==> config.mk <==
export PLATFORM = ihp-sg13g2
export DESIGN_NAME = hier_node_rr_mux_flat
export DESIGN_NICKNAME = d
export VERILOG_FILES = /design/src/rtl/hier_node_pkg.sv /design/src/rtl/hier_node_rr_mux_if.sv /design/src/rtl/hier_node_rr_arb.sv /design/src/rtl/hier_node_rr_mux.sv /design/src/flat_wrapper.sv
export SDC_FILE = /design/constraint.sdc
export NUM_CORES = 1
export LEC_CHECK = 0
export BUFFER_PORTS_ARGS = -buffer_cell sg13g2_buf_2
export CORE_MARGIN = 24
export CORE_UTILIZATION = 40
export CTS_BUF_LIST = sg13g2_buf_4 sg13g2_buf_8 sg13g2_buf_16
export DETAILED_ROUTE_END_ITERATION = 8
export PLACE_DENSITY = 0.67
export SLEW_MARGIN = 20
export SYNTH_ARGS = -nofsm -noshare
export SYNTH_HDL_FRONTEND = slang
export SYNTH_SLANG_ARGS = --single-unit
==> constraint.sdc <==
create_clock -name clk -period 5 [get_ports clk]
set_input_delay 1 -clock clk [delete_from_list [all_inputs] [get_ports clk]]
set_output_delay 1 -clock clk [all_outputs]
set_load 0.03 [all_outputs]
==> src/rtl/hier_node_pkg.sv <==
// -----------------------------------------------------------------------------
// hier_node_pkg
// Shared definitions for the hierarchy-node round-robin mux:
//   NUM_CH_MAX  - largest supported channel count (index width IDX_W)
//   rr_pick_t   - result of a round-robin search (found bit + channel index)
//   rr_first()  - first set request at or after a pointer, wrapping at num_ch
//   lock_state_e- packet-lock FSM states (used only with HIER_NODE_PKT_LOCK_EN)
// -----------------------------------------------------------------------------
package hier_node_pkg;

  localparam int NUM_CH_MAX = 64;
  localparam int IDX_W      = $clog2(NUM_CH_MAX);

  typedef struct packed {
    logic             found;
    logic [IDX_W-1:0] idx;
  } rr_pick_t;

  typedef enum logic {
    IDLE,
    LOCKED
  } lock_state_e;

  // Search order is ptr, ptr+1, ... with an explicit subtract-wrap at num_ch,
  // so channel counts that are not a power of two never alias by truncation.
  function automatic rr_pick_t rr_first(input logic [NUM_CH_MAX-1:0] valid,
                                        input logic [IDX_W-1:0]      ptr,
                                        input int                    num_ch);
    rr_pick_t pick;
    int       c;
    pick = '0;
    for (int i = 0; i < NUM_CH_MAX; i++) begin
      c = int'(ptr) + i;
      if (c >= num_ch) c = c - num_ch;
      if ((i < num_ch) && !pick.found && valid[c]) begin
        pick.found = 1'b1;
        pick.idx   = IDX_W'(c);
      end
    end
    return pick;
  endfunction

endpackage

==> src/rtl/hier_node_rr_mux_if.sv <==
// -----------------------------------------------------------------------------
// hier_node_rr_mux_if
// Bundles the child-side streams and the parent-side stream of one node.
//   in_valid/in_ready/in_data/in_last : NUM_CH child streams (data packed
//                                       channel c at [c*DATA_W +: DATA_W])
//   out_valid/out_ready/out_data/out_id/out_last : merged parent stream
//   busy : node holds a beat or any child is requesting
// modport master : the node itself (drives in_ready and the parent stream)
// modport slave  : the surroundings (children + parent)
// -----------------------------------------------------------------------------
interface hier_node_rr_mux_if #(
  parameter int NUM_CH = 15,
  parameter int DATA_W = 32,
  parameter int ID_W   = $clog2(NUM_CH)
);
  logic [NUM_CH-1:0]        in_valid;
  logic [NUM_CH-1:0]        in_ready;
  logic [NUM_CH*DATA_W-1:0] in_data;
  logic [NUM_CH-1:0]        in_last;
  logic                     out_valid;
  logic                     out_ready;
  logic [DATA_W-1:0]        out_data;
  logic [ID_W-1:0]          out_id;
  logic                     out_last;
  logic                     busy;

  modport master (
    input  in_valid, in_data, in_last, out_ready,
    output in_ready, out_valid, out_data, out_id, out_last, busy
  );

  modport slave (
    output in_valid, in_data, in_last, out_ready,
    input  in_ready, out_valid, out_data, out_id, out_last, busy
  );
endinterface

==> src/rtl/hier_node_rr_arb.sv <==
// -----------------------------------------------------------------------------
// hier_node_rr_arb
// Round-robin picker plus its pointer register.
//   clk, rst  : clock, synchronous active-high reset
//   req       : per-channel requests
//   advance   : move the pointer past the current grant this cycle
//   gnt_idx   : granted channel (valid when gnt_vld)
//   gnt_vld   : at least one request present
// -----------------------------------------------------------------------------
module hier_node_rr_arb
  import hier_node_pkg::*;
#(
  parameter int NUM_CH = 15,
  parameter int ID_W   = $clog2(NUM_CH)
) (
  input  logic              clk,
  input  logic              rst,
  input  logic [NUM_CH-1:0] req,
  input  logic              advance,
  output logic [ID_W-1:0]   gnt_idx,
  output logic              gnt_vld
);

  logic [ID_W-1:0] rr_ptr_q, rr_ptr_d;
  rr_pick_t        pick;

  // NOTE: every variable gets a default before any condition; a path that
  // leaves one unassigned would infer a latch.
  always_comb begin
    pick     = rr_first(NUM_CH_MAX'(req), IDX_W'(rr_ptr_q), NUM_CH);
    gnt_idx  = ID_W'(pick.idx);
    gnt_vld  = pick.found;
    rr_ptr_d = rr_ptr_q;
    if (advance) begin
      rr_ptr_d = (pick.idx == IDX_W'(NUM_CH - 1)) ? '0 : ID_W'(pick.idx + IDX_W'(1));
    end
  end

  // NOTE: registers update with non-blocking assignments so every flop
  // samples pre-edge values regardless of block ordering.
  always_ff @(posedge clk) begin
    if (rst) rr_ptr_q <= '0;
    else     rr_ptr_q <= rr_ptr_d;
  end

endmodule

==> src/rtl/hier_node_rr_mux.sv <==
// -----------------------------------------------------------------------------
// hier_node_rr_mux
// Merges NUM_CH child valid/ready streams into one registered parent stream,
// round-robin arbitrated, each beat tagged with its source channel id.
//   clk  : clock, rising edge
//   rst  : synchronous active-high reset
//   bus  : hier_node_rr_mux_if.master (child streams in, parent stream out)
// Optional build macro HIER_NODE_PKT_LOCK_EN: once a channel sends a beat with
// in_last=0 the grant stays on that channel until its in_last=1 beat.
// -----------------------------------------------------------------------------
module hier_node_rr_mux
  import hier_node_pkg::*;
#(
  parameter int NUM_CH = 15,
  parameter int DATA_W = 32,
  parameter int ID_W   = $clog2(NUM_CH)
) (
  input logic                clk,
  input logic                rst,
  hier_node_rr_mux_if.master bus
);

  // Declared here because its field widths follow this module's parameters.
  typedef struct packed {
    logic [DATA_W-1:0] data;
    logic [ID_W-1:0]   id;
    logic              last;
  } hier_beat_t;

  hier_beat_t        beat_q, beat_d;
  logic              out_valid_q, out_valid_d;
  logic              load_en, xfer, advance, gnt_vld, sel_last;
  logic [ID_W-1:0]   gnt_idx;
  logic [NUM_CH-1:0] req, gnt_oh;
  logic [DATA_W-1:0] slot [NUM_CH];
  logic [DATA_W-1:0] sel_data;

  // Output register may take a new beat when empty or being drained.
  assign load_en = ~out_valid_q | bus.out_ready;
  assign xfer    = ~rst & load_en & gnt_vld;
  assign gnt_oh  = NUM_CH'(1) << gnt_idx;

  hier_node_rr_arb #(.NUM_CH(NUM_CH), .ID_W(ID_W)) u_arb (
    .clk     (clk),
    .rst     (rst),
    .req     (req),
    .advance (advance),
    .gnt_idx (gnt_idx),
    .gnt_vld (gnt_vld)
  );

  // One-hot AND-OR payload select.
  for (genvar c = 0; c < NUM_CH; c++) begin : g_slot
    assign slot[c] = bus.in_data[c*DATA_W +: DATA_W] & {DATA_W{gnt_oh[c]}};
  end

  always_comb begin
    sel_data = '0;
    for (int c = 0; c < NUM_CH; c++) sel_data |= slot[c];
  end

  assign sel_last = |(bus.in_last & gnt_oh);

`ifdef HIER_NODE_PKT_LOCK_EN
  lock_state_e     state_q, state_d;
  logic [ID_W-1:0] lock_ch_q, lock_ch_d;

  // While locked only the owning channel is visible to the arbiter; the
  // pointer moves only when a packet ends.
  assign req     = (state_q == LOCKED) ? (bus.in_valid & (NUM_CH'(1) << lock_ch_q))
                                       : bus.in_valid;
  assign advance = xfer & sel_last;

  always_comb begin
    state_d   = state_q;
    lock_ch_d = lock_ch_q;
    case (state_q)
      IDLE: begin
        if (xfer && !sel_last) begin
          state_d   = LOCKED;
          lock_ch_d = gnt_idx;
        end
      end
      LOCKED: begin
        if (xfer && sel_last) state_d = IDLE;
      end
      default: state_d = IDLE;
    endcase
  end

  always_ff @(posedge clk) begin
    if (rst) begin
      state_q   <= IDLE;
      lock_ch_q <= '0;
    end else begin
      state_q   <= state_d;
      lock_ch_q <= lock_ch_d;
    end
  end
`else
  assign req     = bus.in_valid;
  assign advance = xfer;
`endif

  always_comb begin
    out_valid_d = out_valid_q;
    beat_d      = beat_q;
    if (load_en) out_valid_d = xfer;
    if (xfer)    beat_d = '{data: sel_data, id: gnt_idx, last: sel_last};
  end

  always_ff @(posedge clk) begin
    if (rst) begin
      out_valid_q <= 1'b0;
      beat_q      <= '0;
    end else begin
      out_valid_q <= out_valid_d;
      beat_q      <= beat_d;
    end
  end

  assign bus.in_ready  = gnt_oh & {NUM_CH{xfer}};
  assign bus.out_valid = out_valid_q;
  assign bus.out_data  = beat_q.data;
  assign bus.out_id    = beat_q.id;
  assign bus.out_last  = beat_q.last;
  assign bus.busy      = out_valid_q | (|bus.in_valid);

endmodule

==> src/flat_wrapper.sv <==
// flat-port wrapper written by rule: the top's interface ports become plain ports
module hier_node_rr_mux_flat import hier_node_pkg::*;
#(
  parameter int NUM_CH = 15,
  parameter int DATA_W = 32,
  parameter int ID_W   = $clog2(NUM_CH)
)
  (clk, rst, bus_in_valid, bus_in_data, bus_in_last, bus_out_ready, bus_in_ready, bus_out_valid, bus_out_data, bus_out_id, bus_out_last, bus_busy);
  hier_node_rr_mux_if #(.NUM_CH(NUM_CH), .DATA_W(DATA_W), .ID_W(ID_W)) bus_i ();
  input logic clk;
  input logic rst;
  input wire logic [$bits(bus_i.in_valid)-1:0] bus_in_valid;
  input wire logic [$bits(bus_i.in_data)-1:0] bus_in_data;
  input wire logic [$bits(bus_i.in_last)-1:0] bus_in_last;
  input wire logic [$bits(bus_i.out_ready)-1:0] bus_out_ready;
  output wire logic [$bits(bus_i.in_ready)-1:0] bus_in_ready;
  output wire logic [$bits(bus_i.out_valid)-1:0] bus_out_valid;
  output wire logic [$bits(bus_i.out_data)-1:0] bus_out_data;
  output wire logic [$bits(bus_i.out_id)-1:0] bus_out_id;
  output wire logic [$bits(bus_i.out_last)-1:0] bus_out_last;
  output wire logic [$bits(bus_i.busy)-1:0] bus_busy;
  assign bus_i.in_valid = bus_in_valid;
  assign bus_i.in_data = bus_in_data;
  assign bus_i.in_last = bus_in_last;
  assign bus_i.out_ready = bus_out_ready;
  assign bus_in_ready = bus_i.in_ready;
  assign bus_out_valid = bus_i.out_valid;
  assign bus_out_data = bus_i.out_data;
  assign bus_out_id = bus_i.out_id;
  assign bus_out_last = bus_i.out_last;
  assign bus_busy = bus_i.busy;
  hier_node_rr_mux #(.NUM_CH(NUM_CH), .DATA_W(DATA_W), .ID_W(ID_W)) u_core (.clk(clk), .rst(rst), .bus(bus_i));
endmodule
==> results of run 1 <==
layout make-up:
cell class	instances	area [µm²]
timing repair buffer	817	7010
tie	42	305
sequential	42	2060
clock inverter	6	32.7
inverter	26	167
fill	3208	25100
multi-input combinational	1357	14500
clock buffer	9	212
layout by cell type, fill, tap and decap left out, types with 6 or more instances in the layout:
cell      netlist  final
nand2_1       149    149
and3_1         39     39
nor4_1         19     19
buf_1          30    227
and2_1         58     58
a21oi_1       113    113
nand3b_1       12     12
dfrbpq_1       42     42
nand3_1        78     78
or3_1           8      8
a221oi_1       65     65
o21ai_1       133    133
and4_1         43     43
or2_1          24     24
a22oi_1       205    205
nand2b_1       43     43
inv_1          22     28
nand4_1        17     17
mux2_1         91     91
nor3_1         36     36
nor3_2          6      6
buf_8          51      9
tiehi           1     42
nor2_1         90     90
nor2b_1        32     32
buf_2          68    588
a21o_1         60     60
registers in the layout, indices dropped and copies added (netlist names):
| register | cells |
|---|---|
| u_core.bus.out_last | 1 |
| u_core.bus.out_valid | 1 |
| u_core.u_arb.rr_ptr_q | 4 |
| u_core.bus.out_id | 4 |
| u_core.bus.out_data | 32 |
worst max path at each step:
stage	start	end
2_1_floorplan	bus_in_valid[5]	bus_in_ready[5]
3_3_place_gp	bus_in_valid[10]	bus_in_ready[13]
3_5_place_dp	bus_in_valid[0]	bus_in_ready[9]
4_1_cts	bus_in_valid[0]	bus_in_ready[9]
5_1_grt	bus_in_valid[10]	bus_in_ready[12]
6_report	bus_in_valid[4]	bus_in_ready[12]
cells by family after synthesis:
logic type | after synthesis | share of synthesized area (%)
and+or+nand+nor | 674 | 31.2
xor gates and xnor gates | 7 | 0.501
buffers and inverters | 269 | 18.4
muxes | 96 | 9.08
AOI/OAI and AO/OA | 580 | 30.7
other | 1 | 0.0358
DFF | 42 | 10.1
per-stage QoR:
| step | std cells | hold WS (ns) |
|---|---|---|
| after floorplan | 1710 | 0.358 |
| after global placement | 2280 | 0.283 |
| after detailed placement | 2280 | 0.285 |
| after CTS | 2295 | 0.294 |
| after global routing | 2299 | 0.311 |
| final | 2299 | 0.298 |
cell usage after synthesis (all sizes together):
cell         instances
tiehi                1
nand3               78
or2                 24
xor2                 2
nand2              152
and2                58
or3                  8
mux4                 5
o21ai              133
nand3b              12
a22oi              205
and3                42
a21o                60
nand4               17
nand2b              43
dlygate4sd2          3
dfrbpq              42
xnor2                5
nor3                42
a221oi              65
nor4                22
and4                43
nor2b               35
a21oi              117
nor2                94
or4                  4
inv                 26
mux2                91
buf                240
worst max-delay path, cell delays in order:
cell and delay (ns):
buf_2 0.10, buf_1 0.14, inv_1 0.14, a21oi_1 0.20
o21ai_1 0.10, a221oi_1 0.36, a21oi_2 0.22, nand3_1 0.08
nand4_1 0.14, a221oi_1 0.22, and3_1 0.34, nand3_1 0.19
buf_1 0.26, nor3_1 0.18, buf_2 0.17
metal layers:
layer | GRT usage [%] | vias up | part of all wire [%]
Metal1 | - | 7404 | -
Metal2 | 38.4 | 8289 | 37
Metal3 | 33.0 | 1847 | 49
Metal4 | 2.01 | 172 | 12
Metal5 | 0.684 | - | 1.9
timing repair:
| item | CTS | global route |
|---|---|---|
| endpoints found under the setup margin | 0 | 5 |
| hold buffers | 0 | 0 |
| setup buffers | 0 | 4 |
| endpoints found under the hold margin | 0 | 0 |
==> metrics.md, run 1 <==
| Metric | Value |
|---|---|
| Clock transition at path regs | `0.03 ns` |
| Type of the worst setup path | `input port to primary output` |
| Final #Nets | `2808` |
| Worst Hold Class | `register to register` |
| Maximum fanout along the worst path | `8` |
| Final hold violation count | `0` |
| Max Cap Viol | `0` |
| Synth Warn # | `1` |
| DP Area | `0.0240 mm²` |
| Top cell type's share of synthesized area | `11.0%` |
| Antenna violations before repair | `0` |
| Setup TNS | `0 ns` |
| Netlist cell types | `43` |
| Total GRT Usage | `18.4%` |
| Drt via density | `7.70` |
| Vias | `17700` |
| Num rows | `58` |
| DP Worst Slack | `0.250 ns` |
| Global-route wire length before repair | `146 mm` |
| CTS Buffer Depth | `2` |
| Top cells by area, synth | `a22oi_1 11%, dfrbpq_1 10%, mux2_1 8.1%` |
| Core area | `0.0494 mm²` |
| Hold depth | `2` |
| Final worst slack | `0.154 ns` |
| Startpoint types | `input port` |
| Worst-Margin Slew | `0.671 ns` |
| Metal3 WL | `54.6 mm` |
| RSZ-0062 raised after global routing | `false` |
| Final period util | `96.9%` |
| First drt pass iteration count | `5` |
| R2r worst-path depth | `19` |
| Core Util, Final | `49.2%` |
| Port bufs | `566` |
| Number of antenna diodes | `0` |
| Register area share after synthesis | `10.1%` |
| CTS resizes | `0` |
| Metal2 Routed Length | `41.0 mm` |
| Worst-skew pair later-pin latency | `0.18 ns` |
| Layout area overhead | `19.7%` |
| Tapcell Cnt | `0` |
| Share of cells above drive strength 1 | `27.4%` |
| Cell area after synthesis | `0.0203 mm²` |
| Worst Hold Path EP | `u_core.bus.out_data[1]` |
| DR DRC count | `0` |
| Sink Count | `42` |
| Worst r2r src | `u_core.u_arb.rr_ptr_q[0]` |
| Clock root cell | `buf_8` |
| Crit Reg-Reg Endpoint | `u_core.bus.out_data[22]` |
| Final worst path period need | `4.85 ns` |
| Post-route ant nets | `0` |
| Slew Limit Fails | `0` |
| Fmax | `206 MHz` |
| Final instance area | `0.0243 mm²` |
| DRT Wirelength | `111 mm` |
| Final Skew | `0.00421 ns` |
| Syn Area/Cell | `12.2 µm²` |
| HPWL after DPL | `97.7 mm` |
| GP Congestion | `0.737` |
| Max_slew headroom | `73.2%` |
| Vias in the first global route | `16200` |
| Crit end category | `primary output` |
| CTS tree | `built` |
| Die Ht | `273 µm` |
| WL/cell | `48.4 µm` |
| Synthesized flop and latch total | `42` |
| I/O Pins | `567` |
| Synth area leader | `a22oi_1` |
| Hold path start | `u_core.bus.out_data[1]` |
| Htree depth | `3` |
| Mapped Cells | `1669` |
| Die span in x | `273 µm` |
| Die Area | `0.0747 mm²` |
| Status | `completed` |
| Max-fanout violation count | `0` |
| DR iter-0 viols | `2378` |
| Metal4 routed WL | `13.6 mm` |
| Worst path required time | `4.00 ns` |
| Num CTS Buffers | `9` |
| Critical path arrival | `3.85 ns` |
| R2R setup slack | `0.30 ns` |
| Global route overflow | `0` |
| Endpoints failing setup | `0` |
| Maximum number of pins on one net before global-route repair | `9` |
| Initial Util | `41.1%` |
Power of run 1 is left out: the tool's default activity adds up to more than one toggle a clock period on the data nets, which glitch-free logic cannot reach.
==> run 2: changes to the inputs <==
--- a/config.mk
+++ b/config.mk
@@ -10,8 +10,9 @@
 export CORE_UTILIZATION = 40
 export CTS_BUF_LIST = sg13g2_buf_4 sg13g2_buf_8 sg13g2_buf_16
 export DETAILED_ROUTE_END_ITERATION = 8
-export PLACE_DENSITY = 0.67
+export PLACE_DENSITY = 0.64
 export SLEW_MARGIN = 20
 export SYNTH_ARGS = -nofsm -noshare
 export SYNTH_HDL_FRONTEND = slang
+export SYNTH_HIERARCHICAL = 1
 export SYNTH_SLANG_ARGS = --single-unit
==> metrics.md, run 2 <==
| Metric | Value |
|---|---|
| Initial Util | `40.9% (was 41.1%)` |
| Type of the worst setup path | `input port to primary output (unchanged)` |
| Commonest non-fill, non-tap cell in the layout | `buf_2 (unchanged)` |
| Num rows | `59 (was 58)` |
| Slowest cell on crit path | `nand2b_1 (was a221oi_1)` |
| Peak per-stage delay on the critical path | `0.30 ns (was 0.36 ns)` |
| Synthesized flop and latch total | `42 (unchanged)` |
| Xor and xnor area share after synthesis | `0.421% (was 0.501%)` |
| Metal3 WL | `49.0 mm (was 54.6 mm)` |
| Num CTS Buffers | `9 (unchanged)` |
| Drt via density | `7.52 (was 7.70)` |
| Synth Warn # | `5 (was 1)` |
| Critical path arrival | `3.81 ns (was 3.85 ns)` |
| Core area | `0.0506 mm² (was 0.0494 mm²)` |
| CTS Buffer Depth | `2 (unchanged)` |
| Hold_buf cts | `0 (unchanged)` |
| Worst-Margin Slew | `0.599 ns (was 0.671 ns)` |
| Slew Limit Fails | `0 (unchanged)` |
| RSZ-0062 raised after global routing | `false (unchanged)` |
| Max Cap Viol | `0 (unchanged)` |
| Syn Area/Cell | `11.6 µm² (was 12.2 µm²)` |
| Final #Nets | `2973 (was 2808)` |
| Die span in x | `275 µm (was 273 µm)` |
| Die Ht | `275 µm (was 273 µm)` |
| Status | `completed (unchanged)` |
| Die Area | `0.0759 mm² (was 0.0747 mm²)` |
| Endpoints failing setup | `0 (unchanged)` |
| Number of antenna diodes | `0 (unchanged)` |
| Vias | `18500 (was 17700)` |
| Worst path cell trace | `buf_2 -> buf_1 -> mux2_1 -> a221oi_1 -> a21o_1 -> a21oi_1 -> nor2_1 -> nand3_1 -> nor4_2 -> a221oi_1 -> nand4_1 -> nand2b_1 -> nor2_2 -> and2_1 -> buf_2 (was buf_2 -> buf_1 -> inv_1 -> a21oi_1 -> o21ai_1 -> a221oi_1 -> a21oi_2 -> nand3_1 -> nand4_1 -> a221oi_1 -> and3_1 -> nand3_1 -> buf_1 -> nor3_1 -> buf_2)` |
| Post-synthesis compound-gate area fraction | `31.4% (was 30.7%)` |
| Clock root cell | `buf_8 (unchanged)` |
| Max-fanout violation count | `0 (unchanged)` |
| Maximum fanout along the worst path | `8 (unchanged)` |
| CTS tree | `built (unchanged)` |
| Post-route ant nets | `0 (unchanged)` |
| Port bufs | `566 (unchanged)` |
| Fmax | `208 MHz (was 206 MHz)` |
| Main combinational cell family by area after synthesis | `compound AO/OA/AOI/OAI gates (was simple AND/OR/NAND/NOR gates)` |
| Final worst path period need | `4.81 ns (was 4.85 ns)` |
| Layout area overhead | `23.3% (was 19.7%)` |
| Tapcell Cnt | `0 (unchanged)` |
| First drt pass iteration count | `5 (unchanged)` |
| Worst Hold Class | `register to register (unchanged)` |
| Top cells by count, synth | `181 x o21ai_1, 174 x a22oi_1, 170 x a21oi_1, 131 x nor2_1, 121 x nand2_1 (was 205 x a22oi_1, 149 x nand2_1, 133 x o21ai_1, 113 x a21oi_1, 91 x mux2_1)` |
| Worst-skew pair later-pin latency | `0.18 ns (about the same)` |
| Mapped Cells | `1779 (was 1669)` |
| Simple-Gate Fraction of Synth Area | `31.4% (was 31.2%)` |
| HPWL after DPL | `97.1 mm (was 97.7 mm)` |
| Largest delay share family, worst path | `simple AND/OR/NAND/NOR gates (was compound AO/OA/AOI/OAI gates)` |
| Crit end category | `primary output (unchanged)` |
| Final hold violation count | `0 (unchanged)` |
| Final period util | `96.2% (was 96.9%)` |
| Antenna violations before repair | `0 (unchanged)` |
| Top_reg_cell synth | `dfrbpq_1 (unchanged)` |
| Total GRT Usage | `18.3% (was 18.4%)` |
| Setup TNS | `0 ns (unchanged)` |
| Vias in the first global route | `17200 (was 16200)` |
| Final Skew | `0.00444 ns (was 0.00421 ns)` |
| Buffers & Inverters on Critical Path | `3 (was 5)` |
| WL/cell | `45.2 µm (was 48.4 µm)` |
| GP Congestion | `0.756 (was 0.737)` |
| Netlist cell types | `42 (was 43)` |
| Metal2 Routed Length | `45.7 mm (was 41.0 mm)` |
| Top-count cell post-synth | `o21ai_1 (was a22oi_1)` |
| Share of cells above drive strength 1 | `26.1% (was 27.4%)` |
| Top layer in use | `Metal5 (unchanged)` |
| Top cell type's share of synthesized area | `10.0% (was 11.0%)` |
| Global route overflow | `0 (unchanged)` |
| Maximum number of pins on one net before global-route repair | `9 (unchanged)` |
| Htree depth | `3 (unchanged)` |
| Register area share after synthesis | `9.95% (was 10.1%)` |
| Post-synthesis mux area share | `11.4% (was 9.08%)` |
| Global-route wire length before repair | `151 mm (was 146 mm)` |
| Max_slew headroom | `76.1% (was 73.2%)` |
| Cell area after synthesis | `0.0207 mm² (was 0.0203 mm²)` |
| Max reg flops | `32 (unchanged)` |
| Startpoint types | `input port (unchanged)` |
| Worst path required time | `4.00 ns (about the same)` |
| DR iter-0 viols | `2334 (was 2378)` |
| Sink Count | `42 (unchanged)` |
| Commonest non-fill, non-tap cells in the layout | `588 x buf_2, 246 x buf_1, 181 x o21ai_1 (was 588 x buf_2, 227 x buf_1, 205 x a22oi_1)` |
| I/O Pins | `567 (unchanged)` |
| DRT Wirelength | `111 mm (about the same)` |
| Clock transition at path regs | `0.03 ns (about the same)` |
| Top cells by area, synth | `mux2_1 10%, dfrbpq_1 9.9%, a22oi_1 9.1% (was a22oi_1 11%, dfrbpq_1 10%, mux2_1 8.1%)` |
| DR DRC count | `0 (unchanged)` |
| Metal4 routed WL | `15.6 mm (was 13.6 mm)` |
| Synth area leader | `mux2_1 (was a22oi_1)` |
run 2: cell types whose count changed after synthesis, moves of 31 or more:
cell,before,now
o21ai_1,133,181
nor2_1,90,131
a21oi_1,113,170
buf_4,86,54
a22oi_1,205,174
run 2: path summary, 6_finish.rpt:
path         cells past startpoint                     start  slack [ns]                      end
max                             15          bus_in_valid[12]        0.19         bus_in_ready[12]
min                              2      u_core/bus.out_id[0]        0.30     u_core/bus.out_id[0]
max reg2reg                     23  u_core/u_arb/rr_ptr_q[3]        0.33  u_core/bus.out_data[10]
min reg2reg                      2      u_core/bus.out_id[0]        0.30     u_core/bus.out_id[0]
run 2: logic make-up after synthesis:
family / count (synthesis)
compound gates: 628
xor+xnor: 6
buf+inv: 257
flops: 42
mux: 122
other cells: 2
simple gates: 722
run 2: area by class of cell:
type	count	area (µm²)
repair buffers	837	7160
inverters	50	298
flip-flops and latches	42	2060
clock buffers	9	212
fillers	3325	25100
multi-input cells	1478	15400
clock inverters	6	32.7
tie cells	42	305
run 2: through the flow:
step	worst slack, ns	instance area [µm²]	hold WS, ns	utilization [%]	cells
after CTS	0.257	25400	0.304	50.3	2456
after detailed placement	0.136	25200	0.295	49.8	2441
final	0.189	25500	0.299	50.4	2464
after floorplan	0.767	21000	0.367	-	1819
after global placement	0.279	25200	0.288	49.8	2441
after global routing	0.0291	25500	0.326	50.4	2464
run 2: repair_timing:
item | in CTS | in global routing
setup buffers | 0 | 8
setup endpoints to repair | 0 | 6
resized for setup | 0 | 1
run 2: per-layer routing:
metal   global-route usage, %  vias to the layer above
Metal5                  0.176                        -
Metal2                   42.5                     8761
Metal3                   29.2                     1817
Metal1                      -                     7854
Metal4                   2.98                      101
run 2: worst register-to-register path, stage delays in order, from the launching register on:
cell and delay (ns):
dfrbpq_1 0.26, buf_2 0.17, buf_2 0.15, buf_1 0.19, buf_1 0.23, mux2_1 0.21
a221oi_1 0.18, a21o_1 0.15, a21oi_1 0.15, nor2_1 0.25, nand3_1 0.27, nor4_2 0.28
a221oi_1 0.15, and4_1 0.17, inv_2 0.10, buf_1 0.18, buf_1 0.23, buf_1 0.22
buf_1 0.24, nor3_1 0.18, nand2_1 0.07, a21oi_1 0.06, nor4_1 0.32, a21oi_1 0.14
Power of run 2 is left out for the same reason.
==> run 3: changes to the inputs <==
--- a/config.mk
+++ b/config.mk
@@ -5,12 +5,12 @@
 export SDC_FILE = /design/constraint.sdc
 export NUM_CORES = 1
 export LEC_CHECK = 0
-export BUFFER_PORTS_ARGS = -buffer_cell sg13g2_buf_2
 export CORE_MARGIN = 24
 export CORE_UTILIZATION = 40
 export CTS_BUF_LIST = sg13g2_buf_4 sg13g2_buf_8 sg13g2_buf_16
 export DETAILED_ROUTE_END_ITERATION = 8
-export PLACE_DENSITY = 0.64
+export DONT_BUFFER_PORTS = 1
+export PLACE_DENSITY = 0.51
 export SLEW_MARGIN = 20
 export SYNTH_ARGS = -nofsm -noshare
 export SYNTH_HDL_FRONTEND = slang
==> metrics.md, run 3 (synthesis gave the netlist of run 2 again) <==
| Metric | Value |
|---|---|
| Die Ht | `275 µm (unchanged)` |
| Multi-input gate area | `0.0154 mm² (about the same)` |
| Maximum number of pins on one net before global-route repair | `18 (was 9)` |
| Port bufs | `0 (was 566)` |
| Final Skew | `0.00438 ns (was 0.00444 ns)` |
| Htree depth | `3 (unchanged)` |
| Worst-skew pair later-pin latency | `0.18 ns (about the same)` |
| Total GRT Usage | `17.5% (was 18.3%)` |
| Worst r2r src | `u_core/u_arb/rr_ptr_q[3] (unchanged)` |
| Max reg flops | `32 (unchanged)` |
| Core area | `0.0506 mm² (unchanged)` |
| Setup TNS | `0 ns (unchanged)` |
| Slew Limit Fails | `0 (unchanged)` |
| R2r worst-path depth | `23 (unchanged)` |
| Placed Cells | `1870 (was 2441)` |
| Final #Nets | `2394 (was 2973)` |
| Startpoint types | `register (was input port)` |
| Worst-Margin Slew | `0.698 ns (was 0.599 ns)` |
| Worst path required time | `4.00 ns (about the same)` |
| CTS tree | `built (unchanged)` |
| Number of antenna diodes | `0 (unchanged)` |
| Status | `completed (unchanged)` |
| Critical path arrival | `3.74 ns (was 3.81 ns)` |
| Max Cap Viol | `0 (unchanged)` |
| Num CTS Buffers | `9 (unchanged)` |
| Crit Reg-Reg Endpoint | `u_core/bus.out_data[29] (was u_core/bus.out_data[10])` |
| Register area | `0.00206 mm² (unchanged)` |
| CP startpoint | `u_core/u_arb/rr_ptr_q[3] (was bus_in_valid[12])` |
| Max-fanout violation count | `0 (unchanged)` |
| Crit end category | `primary output (unchanged)` |
| Fmax | `211 MHz (was 208 MHz)` |
| Num rows | `59 (unchanged)` |
| DR iter-0 viols | `1884 (was 2334)` |
| Fill count | `3492 (was 3325)` |
| Final period util | `94.7% (was 96.2%)` |
| Commonest non-fill, non-tap cell in the layout | `buf_1 (was buf_2)` |
| Endpoints failing setup | `0 (unchanged)` |
| Commonest non-fill, non-tap cells in the layout | `223 x buf_1, 181 x o21ai_1, 174 x a22oi_1 (was 588 x buf_2, 246 x buf_1, 181 x o21ai_1)` |
| Die span in x | `275 µm (unchanged)` |
| I/O Pins | `567 (unchanged)` |
| Hold_buf cts | `0 (unchanged)` |
| Die Area | `0.0759 mm² (unchanged)` |
| Share of cells above drive strength 1 | `4.62% (was 26.1%)` |
| Tapcell Cnt | `0 (unchanged)` |
| Antenna violations before repair | `1 (was 0)` |
| Layout area overhead | `-1.80% (was 23.3%)` |
| DRT Wirelength | `106 mm (was 111 mm)` |
| Initial Util | `40.9% (unchanged)` |
| R2R setup slack | `0.30 ns (was 0.33 ns)` |
| HPWL after DPL | `91.8 mm (was 97.1 mm)` |
| Final hold violation count | `0 (unchanged)` |
| Drt via density | `8.41 (was 7.52)` |
| Worst Setup EP | `bus_in_ready[12] (unchanged)` |
| Final worst path period need | `4.74 ns (was 4.81 ns)` |
| RSZ-0062 raised after global routing | `false (unchanged)` |
| Global-route wire length before repair | `141 mm (was 151 mm)` |
| Type of the worst setup path | `register to primary output (was input port to primary output)` |
| Vias in the first global route | `15000 (was 17200)` |
| CTS Buffer Depth | `2 (unchanged)` |
| Sink Count | `42 (unchanged)` |
| GP Congestion | `0.756 (about the same)` |
| Maximum fanout along the worst path | `8 (unchanged)` |
| Clock transition at path regs | `0.03 ns (about the same)` |
| Vias | `15900 (was 18500)` |
| Global route overflow | `0 (unchanged)` |
| Worst Hold Class | `register to register (unchanged)` |
| Max_slew headroom | `72.2% (was 76.1%)` |
| Clock root cell | `buf_8 (unchanged)` |
| Postcts setup bufs | `0 (unchanged)` |
| Post-route ant nets | `0 (unchanged)` |
| WL/cell | `56.3 µm (was 45.2 µm)` |
| First drt pass iteration count | `5 (unchanged)` |
| DR DRC count | `0 (unchanged)` |
| CTS resizes | `0 (unchanged)` |
| Cell Count, Final, Fillers Out | `1885 (was 2464)` |
run 3: final cells by class:
type	instances	area share, %
multi-input combinational	1478	76.0
tie	42	1.50
timing repair buffer	258	9.71
inverter	50	1.46
clock buffer	9	1.04
sequential	42	10.1
clock inverter	6	0.161
run 3: metrics by stage:
step	worst slack (ns)	util, %	cell area (µm²)	hold slack, ns
final	0.264	40.1	20300	0.389
after global routing	0.0616	40.1	20300	0.413
after CTS	0.341	40.1	20300	0.396
after detailed placement	0.540	39.6	20100	0.388
after global placement	0.560	39.6	20100	0.383
after floorplan	0.767	-	21000	0.367
run 3: critical path: stages, from the launching register on:
cell      delay (ns)
dfrbpq_1        0.30
buf_1           0.22
buf_2           0.19
buf_1           0.20
buf_1           0.20
nand2b_1        0.22
a21oi_1         0.13
o21ai_1         0.11
nand3b_1        0.14
a22oi_1         0.21
nand3b_1        0.18
nor4_1          0.07
nor4_1          0.17
and3_1          0.21
nand2_1         0.17
nand2b_1        0.36
nor2_2          0.21
and2_1          0.24
run 3: worst min-delay path by stage:
| stage | cells past startpoint | to | from | slack, ns |
|---|---|---|---|---|
| finish | 2 | u_core/bus.out_id[3] | u_core/bus.out_id[3] | 0.39 |
| global route | 2 | u_core/bus.out_id[2] | u_core/bus.out_id[2] | 0.41 |
| CTS | 2 | u_core/bus.out_id[0] | u_core/bus.out_id[0] | 0.40 |
| detailed placement | 2 | u_core/bus.out_id[0] | u_core/bus.out_id[0] | 0.39 |
| global placement | 2 | u_core/bus.out_id[0] | u_core/bus.out_id[0] | 0.38 |
| floorplan | 2 | u_core/bus.out_id[0] | u_core/bus.out_id[0] | 0.37 |
run 3: layer usage:
metal / track usage (%) / wire length (µm) / up-vias
Metal1: - / - / 6684
Metal2: 36.3 / 40900 / 7628
Metal3: 31.3 / 52000 / 1409
Metal4: 1.52 / 10800 / 133
Metal5: 1.03 / 2520 / -
Power of run 3 is left out for the same reason.
